[config.mk]
export PLATFORM = ihp-sg13g2
export DESIGN_NAME = flag_ram_writer
export DESIGN_NICKNAME = d
export VERILOG_FILES = /design/src/rtl/flag_ram_writer.sv
export SDC_FILE = /design/constraint.sdc
export NUM_CORES = 1
export LEC_CHECK = 0
export ABC_AREA = 0
export BUFFER_PORTS_ARGS = -buffer_cell sg13g2_buf_1
export CAP_MARGIN = 5
export CELL_PAD_IN_SITES_DETAIL_PLACEMENT = 1
export CELL_PAD_IN_SITES_GLOBAL_PLACEMENT = 1
export CORE_ASPECT_RATIO = 1.25
export CORE_MARGIN = 17
export CORE_UTILIZATION = 40
export CTS_CLUSTER_SIZE = 7
export DETAILED_ROUTE_END_ITERATION = 6
export PLACE_DENSITY = 0.8
export RECOVER_POWER = 50
export SYNTH_ARGS = -nofsm -noshare
export SYNTH_HDL_FRONTEND = slang
export SYNTH_SLANG_ARGS = --single-unit
[constraint.sdc]
create_clock -name clk -period 1 [get_ports clk]
set_clock_uncertainty 0.05 [all_clocks]
set_input_delay 0.1 -clock clk [delete_from_list [all_inputs] [get_ports clk]]
set_output_delay 0.1 -clock clk [all_outputs]
set_load 0.02 [all_outputs]
[src/rtl/flag_ram_writer.sv]
// Serialises packed flag words into one single-bit flag RAM write per cycle,
// LSB first, with addresses wrapping modulo 2^ADDR_WIDTH.
module flag_ram_writer #(
  parameter int unsigned IN_WIDTH   = 16,
  parameter int unsigned ADDR_WIDTH = 4
) (
  input  logic                  clk,
  input  logic                  reset,
  input  logic                  start,
  input  logic [ADDR_WIDTH-1:0] base_addr,
  input  logic [ADDR_WIDTH:0]   num_flags,
  input  logic                  in_valid,
  input  logic [IN_WIDTH-1:0]   in_data,
  output logic                  in_ready,
  output logic                  wr_req,
  output logic [ADDR_WIDTH-1:0] wr_addr,
  output logic                  wr_data,
  output logic                  busy,
  output logic                  done
);

  localparam int unsigned IDX_W = $clog2(IN_WIDTH);
  localparam int unsigned CNT_W = ADDR_WIDTH + 1;

  typedef enum logic [1:0] {
    S_IDLE  = 2'd0,
    S_LOAD  = 2'd1,
    S_SHIFT = 2'd2,
    S_DONE  = 2'd3
  } state_t;

  state_t                state;
  state_t                state_nxt;
  logic [IN_WIDTH-1:0]   shreg;
  logic [IDX_W-1:0]      bit_idx;
  logic [ADDR_WIDTH-1:0] addr_q;
  logic [CNT_W-1:0]      remain;

  // State register plus the frame datapath it sequences
  always_ff @(posedge clk) begin
    if (reset) begin
      state   <= S_IDLE;
      shreg   <= '0;
      bit_idx <= '0;
      addr_q  <= '0;
      remain  <= '0;
    end else begin
      state <= state_nxt;
      case (state)
        S_IDLE: begin
          if (start) begin
            addr_q <= base_addr;
            remain <= num_flags;
          end
        end
        S_LOAD: begin
          if (in_valid) begin
            shreg   <= in_data;
            bit_idx <= '0;
          end
        end
        S_SHIFT: begin
          shreg   <= shreg >> 1;
          addr_q  <= addr_q + ADDR_WIDTH'(1);
          remain  <= remain - CNT_W'(1);
          bit_idx <= bit_idx + IDX_W'(1);
        end
        default: ;
      endcase
    end
  end

  // Next-state: frame end takes priority over word end
  always_comb begin
    state_nxt = state;
    case (state)
      S_IDLE: begin
        if (start) begin
          state_nxt = (num_flags != '0) ? S_LOAD : S_DONE;
        end
      end
      S_LOAD: begin
        if (in_valid) begin
          state_nxt = S_SHIFT;
        end
      end
      S_SHIFT: begin
        if (remain == CNT_W'(1)) begin
          state_nxt = S_DONE;
        end else if (bit_idx == IDX_W'(IN_WIDTH - 1)) begin
          state_nxt = S_LOAD;
        end
      end
      S_DONE:  state_nxt = S_IDLE;
      default: state_nxt = S_IDLE;
    endcase
  end

  // Outputs decode state registers only; address/data are forced to 0 outside SHIFT
  always_comb begin
    in_ready = 1'b0;
    wr_req   = 1'b0;
    wr_addr  = '0;
    wr_data  = 1'b0;
    busy     = (state != S_IDLE);
    done     = 1'b0;
    case (state)
      S_LOAD: in_ready = 1'b1;
      S_SHIFT: begin
        wr_req  = 1'b1;
        wr_addr = addr_q;
        wr_data = shreg[0];
      end
      S_DONE:  done = 1'b1;
      default: ;
    endcase
  end

endmodule

==> results of run 1 <==
==> path summary, 6_finish.rpt <==
| path | startpoint | endpoint | slack, ns | depth (start not counted) |
|---|---|---|---|---|
| hold reg to reg | shreg[14] | shreg[14] | 0.27 | 2 |
| hold / removal | base_addr[0] | addr_q[0] | 0.03 | 3 |
| setup / recovery | state[0] | bit_idx[1] | -0.11 | 8 |
| setup reg to reg | state[0] | bit_idx[1] | -0.11 | 8 |
==> what timing repair did <==
action	in CTS	in global routing
pin swaps	2	16
cloned	0	0
setup endpoints to repair	28	33
gates resized for setup	34	57
setup buffers	5	16
==> per-layer routing <==
layer	vias up	track usage	share of wire
Metal5	-	0	0
Metal2	835	0.173	0.61
Metal3	22	0.0970	0.38
Metal1	980	-	-
Metal4	0	0	0.011
==> sequential cells by signal, indices dropped and copies added (netlist names) <==
signal and count:
addr_q 4, shreg 16, state 2, bit_idx 4, remain 5
==> layout by cell type (no fill, tap or decap), types with 4 or more instances in the layout <==
cell type / instances
a21oi_1: 10
and2_1: 4
nand2_1: 6
a221oi_1: 9
dfrbpq_1: 29
buf_1: 63
buf_4: 9
tiehi: 31
a21o_1: 4
inv_1: 6
o21ai_1: 11
nor2_1: 27
nand3_1: 6
nor3_2: 14
buf_16: 7
nor2_2: 22
buf_8: 20
mux2_1: 16
nor3_1: 5
buf_2: 8
==> power by group <==
part / switching [µW] / internal (µW)
Clock: 294 / 331
Sequential: 167 / 2250
Combinational: 1350 / 1680
Total: 1810 / 4260
==> through the flow <==
| stage | instances | util | hold slack (ns) | setup slack, ns | instance area [µm²] |
|---|---|---|---|---|---|
| 2_1_floorplan | 242 | - | 0.163 | 0.0177 | 3620 |
| 3_3_place_gp | 304 | 0.507 | 0.251 | -0.0212 | 4090 |
| 3_5_place_dp | 304 | 0.507 | 0.248 | -0.0918 | 4090 |
| 4_1_cts | 319 | 0.547 | 0.00797 | -0.0807 | 4420 |
| 5_1_grt | 335 | 0.625 | 0.0159 | -0.185 | 5040 |
| 6_report | 335 | 0.625 | 0.0340 | -0.113 | 5040 |
==> area by class of cell <==
cell class,instances,area share
repair buffers,98,0.262
multi-input cells,158,0.354
clock inverters,1,0.00108
inverters,7,0.0104
tie cells,31,0.0447
clock buffers,9,0.0259
flip-flops and latches,31,0.302
==> kinds of logic (layout without fill, tap and decap cells) <==
logic type      after synthesis  count (layout)
buf+inv                      22             115
simple gates                102             102
compound gates               39              39
mux                          16              16
xor+xnor                      1               1
other cells                   1              31
flops                        31              31
==> worst max-delay path, stage by stage (launching register included) <==
cell	delay, ns
dfrbpq_2	0.19
nand2b_1	0.09
buf_8	0.10
inv_8	0.03
buf_1	0.08
a21oi_2	0.16
buf_2	0.15
o21ai_1	0.08
a21oi_1	0.07
==> summary.md, run 1 <==
| Metric | Value |
|---|---|
| Final hold violation count | `0` |
| Status | `complete, but fails checks` |
| GRT Overall Usage | `0.0652` |
| Core Region | `about 8000 µm²` |
| Critical path type | `flop to flop` |
| Post-DR vias/cell | `5.48` |
| MaxCap Viol Count | `0` |
| Area of the multi-input gates | `~1800 µm²` |
| Failing checks | `negative setup slack` |
| Share of cells above drive strength 1 | `0.269` |
| Setup ws final | `-0.113 ns` |
| Initial DRC count | `105` |
| YS warnings | `1` |
| Die width | `116 µm` |
| Input/output buffers | `37` |
| Initial antenna violation count | `0` |
| Synth Instances | `212` |
| WL Metal3 | `3170 µm` |
| LEAKAGE | `0.190 µW` |
| Simple-Gate Fraction of Synth Area | `0.271` |
| Post-synth top area cell | `dfrbpq_1` |
| WL Metal2 | `5020 µm` |
| P per Cell Area | `about 1200 nW/µm²` |
| H-tree depth | `3` |
| Yosys top cell area share | `0.446` |
| Synth top cells by count | `nor2_1, dfrbpq_1, mux2_1` |
| Normalized max-slew margin | `0.902` |
| Cts hold-fix bufs | `0` |
| Reg clk slew, reported paths | `0.04 ns` |
| Register area | `1520 µm²` |
| Synth cell types | `31` |
| Synth top area cells | `dfrbpq_1, nor2_1, mux2_1` |
| Drt wl/cell | `24.7 µm` |
| CTS Buffer Depth | `2` |
| Syn avg cell area | `16.0 µm²` |
| Total grt overflow | `0` |
| IR Drop Worst-Case VDD | `13700 µV` |
| # setup viols final | `34` |
| Max-fanout violation count | `0` |
| Yosys reg bits | `31` |
| Final critical-path required period | `1.11 ns` |
| Fin crit share | `1.11` |
| Worst-margin pin slew | `0.246 ns` |
| Max FO, Critical Path | `5` |
| Well tap count | `0` |
| Number of global-route vias before repair | `1847` |
| Sequential fraction of the synthesis area | `0.446` |
| Most frequent cell after synthesis | `nor2_1` |
| Top-Level Pins | `38` |
| Crit. End Element | `flop` |
| Synthesized cell area | `3400 µm²` |
| Nets | `365` |
| Worst EP arrival | `roughly 1.2 ns` |
| Pin count of the biggest net entering global routing | `9` |
| First-pass detailed-route iteration total | `4` |
| Clock Tree Root | `buf_4` |
| First-pass GRT wire length | `11600 µm` |
| Xor and xnor area share after synthesis | `0.00427` |
| Syn-to-layout area delta | `48.1%` |
| Clk sink count | `31` |
| Setup crit start kind | `flop` |
| Top FF cell, synth | `dfrbpq_1` |
| Clock network latency to the later pin of the worst-skew pair | `0.22 ns` |
| CTS tree | `built` |
| Main combinational cell family by area after synthesis | `simple AND/OR/NAND/NOR gates` |
| RSZ-0062 raised after global routing | `yes` |
| Fin. max-slew vios | `0` |
| # DRC | `0` |
| Ant. Diodes | `0` |
| Vias | `between 1500 and 2000` |
| Routed wl Metal4 | `88 µm` |
| Post-synthesis mux area share | `0.0853` |
| Total CTS buffers | `9` |
| Die H | `approximately 140 µm` |
| Initial Utilization | `0.422` |
| Hold crit path type | `primary input to flop` |
| CP Data Required Time | `1.05 ns` |
| Dpl hpwl | `5580 µm` |
| Fill count | `547` |
| GP Congestion | `~0.5` |
| Routed Antenna Nets | `0` |
| Post-synthesis compound-gate area fraction | `0.126` |
| Die area | `between 15000 and 20000 µm²` |
| Num rows | `26` |
| Total wire length | `8280 µm` |
| Power Total | `6070 µW` |
| Achievable frequency | `898 MHz` |
| Fin Setup TNS | `-2.11 ns` |
Power figures use the tool's default switching activity.
==> run 2: changes to the inputs <==
--- a/config.mk
+++ b/config.mk
@@ -18,4 +18,5 @@
 export PLACE_DENSITY = 0.8
 export RECOVER_POWER = 50
+export SLEW_MARGIN = 20
 export SYNTH_ARGS = -nofsm -noshare
 export SYNTH_HDL_FRONTEND = slang
==> constraint.sdc (replaced) <==
create_clock -name clk -period 1 [get_ports clk]
set_clock_uncertainty 0.05 [all_clocks]
set_input_delay 0.1 -clock clk [delete_from_list [all_inputs] [get_ports clk]]
set_output_delay 0.1 -clock clk [all_outputs]
set_load 0.01 [all_outputs]
==> run 2 against run 1 <==
The run still ends with negative setup slack unresolved. Core utilization fell by 5.9 points. Cell count fell by 2.4%. Die area did not move. Via count fell by 2.8%. Largest cell class unchanged. Total power fell by 12%. Sequential power barely moved. Non-clock buffer count fell by 8. Global-route usage rose by 0.30 points. Flip-flop and latch count did not move. Clock-buffer cell count did not move.
==> summary.md, run 2 (same netlist as run 1, synthesis figures left out) <==
| Metric | Value |
|---|---|
| Final hold violation count | `0 (unchanged)` |
| Fin Setup TNS | `-0.640 ns (+1.47 ns)` |
| Worst EP arrival | `1.10 ns (-0.06 ns)` |
| Fill count | `577 (+5.5%)` |
| Max FO, Critical Path | `6 (+1)` |
| Achievable frequency | `947 MHz (+5.4%)` |
| Core Region | `8070 µm² (unchanged)` |
| Total CTS buffers | `9 (unchanged)` |
| Area of the multi-input gates | `1700 µm² (-4.7%)` |
| GP Congestion | `0.503 (+1.5%)` |
| Largest Register | `shreg` |
| Share of cells above drive strength 1 | `0.205 (-0.0638)` |
| Fin crit share | `1.06 (-0.0575)` |
| Number of global-route vias before repair | `1906 (+3.2%)` |
| Dpl hpwl | `5940 µm (+6.4%)` |
| # setup viols final | `24 (-29%)` |
| Cts hold-fix bufs | `0 (unchanged)` |
| Setup crit start kind | `flop` |
| RSZ-0062 raised after global routing | `yes` |
| Ant. Diodes | `0 (unchanged)` |
| R2r setup slk | `-0.06 ns (+0.06 ns)` |
| Worst r2r path cells | `7 (-1)` |
| CP cell instances | `nand2b_2 -> buf_1 -> buf_8 -> buf_8 -> mux2_1 -> nor2_1 -> nor3_2` |
| Die width | `116 µm (unchanged)` |
| Fin. max-slew vios | `0 (unchanged)` |
| IR Drop Worst-Case VDD | `9210 µV (-33%)` |
| Pin count of the biggest net entering global routing | `9 (unchanged)` |
| Most frequent cells in the layout | `buf_1, nor2_1, tiehi` |
| Routed wl Metal4 | `54 µm (-39%)` |
| R2R Path End | `shreg[3]` |
| Final Instance Area | `4560 µm² (-9.5%)` |
| CTS tree | `built` |
| Commonest non-fill, non-tap cell in the layout | `buf_1` |
| Max-fanout violation count | `0 (unchanged)` |
| First-pass GRT wire length | `12200 µm (+4.8%)` |
| Post-DR vias/cell | `5.46 (-0.40%)` |
| Final critical-path required period | `1.06 ns (-0.0575 ns)` |
| CP Launch Point | `state[0]` |
| Critical path type | `flop to flop` |
| MaxCap Viol Count | `0 (unchanged)` |
| Top-Level Pins | `38 (unchanged)` |
| Clk sink count | `31 (unchanged)` |
| LEAKAGE | `0.209 µW (+9.6%)` |
| Crit. End Element | `flop` |
| Largest stage delay, worst path | `0.19 ns (about the same)` |
| Drt wl/cell | `23.4 µm (-5.2%)` |
| Die H | `137 µm (unchanged)` |
| Status | `complete, but fails checks` |
| Clock Tree Root | `buf_4` |
| Initial DRC count | `104 (-0.95%)` |
| Worst-margin pin slew | `0.263 ns (+0.0178 ns)` |
| Min-Delay Path Depth | `3 (unchanged)` |
| Initial Utilization | `0.422 (unchanged)` |
| Die area | `16000 µm² (unchanged)` |
| Syn-to-layout area delta | `34.1%` |
| GRT Overall Usage | `0.0682 (+0.00303)` |
| H-tree depth | `3 (unchanged)` |
| Min-Delay Endpoint | `addr_q[0]` |
| First-pass detailed-route iteration total | `4 (unchanged)` |
| Total grt overflow | `0 (unchanged)` |
| Failing checks | `negative setup slack` |
| Hold crit path type | `primary input to flop` |
| WL Metal3 | `2990 µm (-5.4%)` |
| Max reg flops | `16 (unchanged)` |
| Input/output buffers | `37 (unchanged)` |
| Non-filler cells in the finished layout | `327 (-2.4%)` |
| Normalized max-slew margin | `0.895 (-0.00710)` |
| Initial antenna violation count | `0 (unchanged)` |
| Critical R2R Launch | `state[0]` |
| CP Data Required Time | `1.05 ns (about the same)` |
| Register area | `1520 µm² (unchanged)` |
| CTS Buffer Depth | `2 (unchanged)` |
| Nets | `357 (-2.2%)` |
| P per Cell Area | `1170 nW/µm² (-2.9%)` |
| # DRC | `0 (unchanged)` |
| Reg clk slew, reported paths | `0.04 ns (about the same)` |
| HP Start | `base_addr[0]` |
| Well tap count | `0 (unchanged)` |
| DP Area | `4090 µm² (about the same)` |
| WL Metal2 | `4610 µm (-8.2%)` |
| Setup ws final | `-0.0557 ns (+0.0575 ns)` |
| Routed Antenna Nets | `0 (unchanged)` |
| Top Registers | `shreg: 16 flops, remain: 5 flops` |
| Num rows | `26 (unchanged)` |
| Cell repeated most along the worst path | `buf_8` |
| Power Total | `5340 µW (-12%)` |
| Vias | `1786 (-2.8%)` |
| Placed cell count | `305 (+0.33%)` |
| Total wire length | `7660 µm (-7.5%)` |
| CP max-delay cell | `dfrbpq_2` |
| Clock network latency to the later pin of the worst-skew pair | `0.22 ns (about the same)` |
==> run 2: cell count changes in the layout (fill, tap and decap cells not counted), moves of 3 or more <==
| cell | change |
|---|---|
| nor2_2 | -16 |
| nor3_2 | -3 |
| buf_8 | -10 |
| nor2_1 | +16 |
| nor3_1 | +3 |
| buf_2 | +10 |
| buf_1 | -4 |
| buf_16 | -5 |
==> run 2: per-layer routing <==
metal   vias to the layer above  share of wire  global-route usage
Metal1                      962              -                   -
Metal2                      810           0.60               0.190
Metal3                       14           0.39              0.0948
Metal4                        0         0.0071                   0
Metal5                        -              0                   0
==> run 2: report_power, final <==
group | switching, µW | internal [µW]
clock | 294 | 331
sequential | 161 | 2250
combinational | 1110 | 1190
==> run 2: worst max-delay path, delay by kind of cell, from the launching register on <==
family                 cells  cell delay (ns)
buffers and inverters      3             0.29
and+or+nand+nor            3             0.28
DFF                        1             0.19
muxes                      1             0.13
==> run 2: layout make-up <==
cell class | instances | area share
clock inverters | 1 | 0.00119
multi-input cells | 158 | 0.373
inverters | 7 | 0.00994
clock buffers | 9 | 0.0286
flip-flops and latches | 31 | 0.334
tie cells | 31 | 0.0493
repair buffers | 90 | 0.204
==> run 2: what timing repair did <==
action	in CTS	in global routing
setup buffers	8	5
resized for setup	25	21
setup endpoints to repair	32	40
pin swaps	5	9
endpoints found under the hold margin	0	0
==> run 2: worst max-delay path by stage <==
| stage | endpoint |
|---|---|
| 3_5_place_dp | state[1] |
| 3_3_place_gp | shreg[12] |
| 5_1_grt | shreg[3] |
| 4_1_cts | state[1] |
| 6_report | shreg[3] |
| 2_1_floorplan | shreg[10] |
==> run 2: through the flow <==
stage	util	hold WS [ns]	setup WS, ns
6_report	0.565	0.0306	-0.0557
5_1_grt	0.565	0.0131	-0.126
4_1_cts	0.543	0.0154	-0.114
3_5_place_dp	0.507	0.256	-0.101
3_3_place_gp	0.507	0.251	-0.0359
2_1_floorplan	-	0.163	0.0369
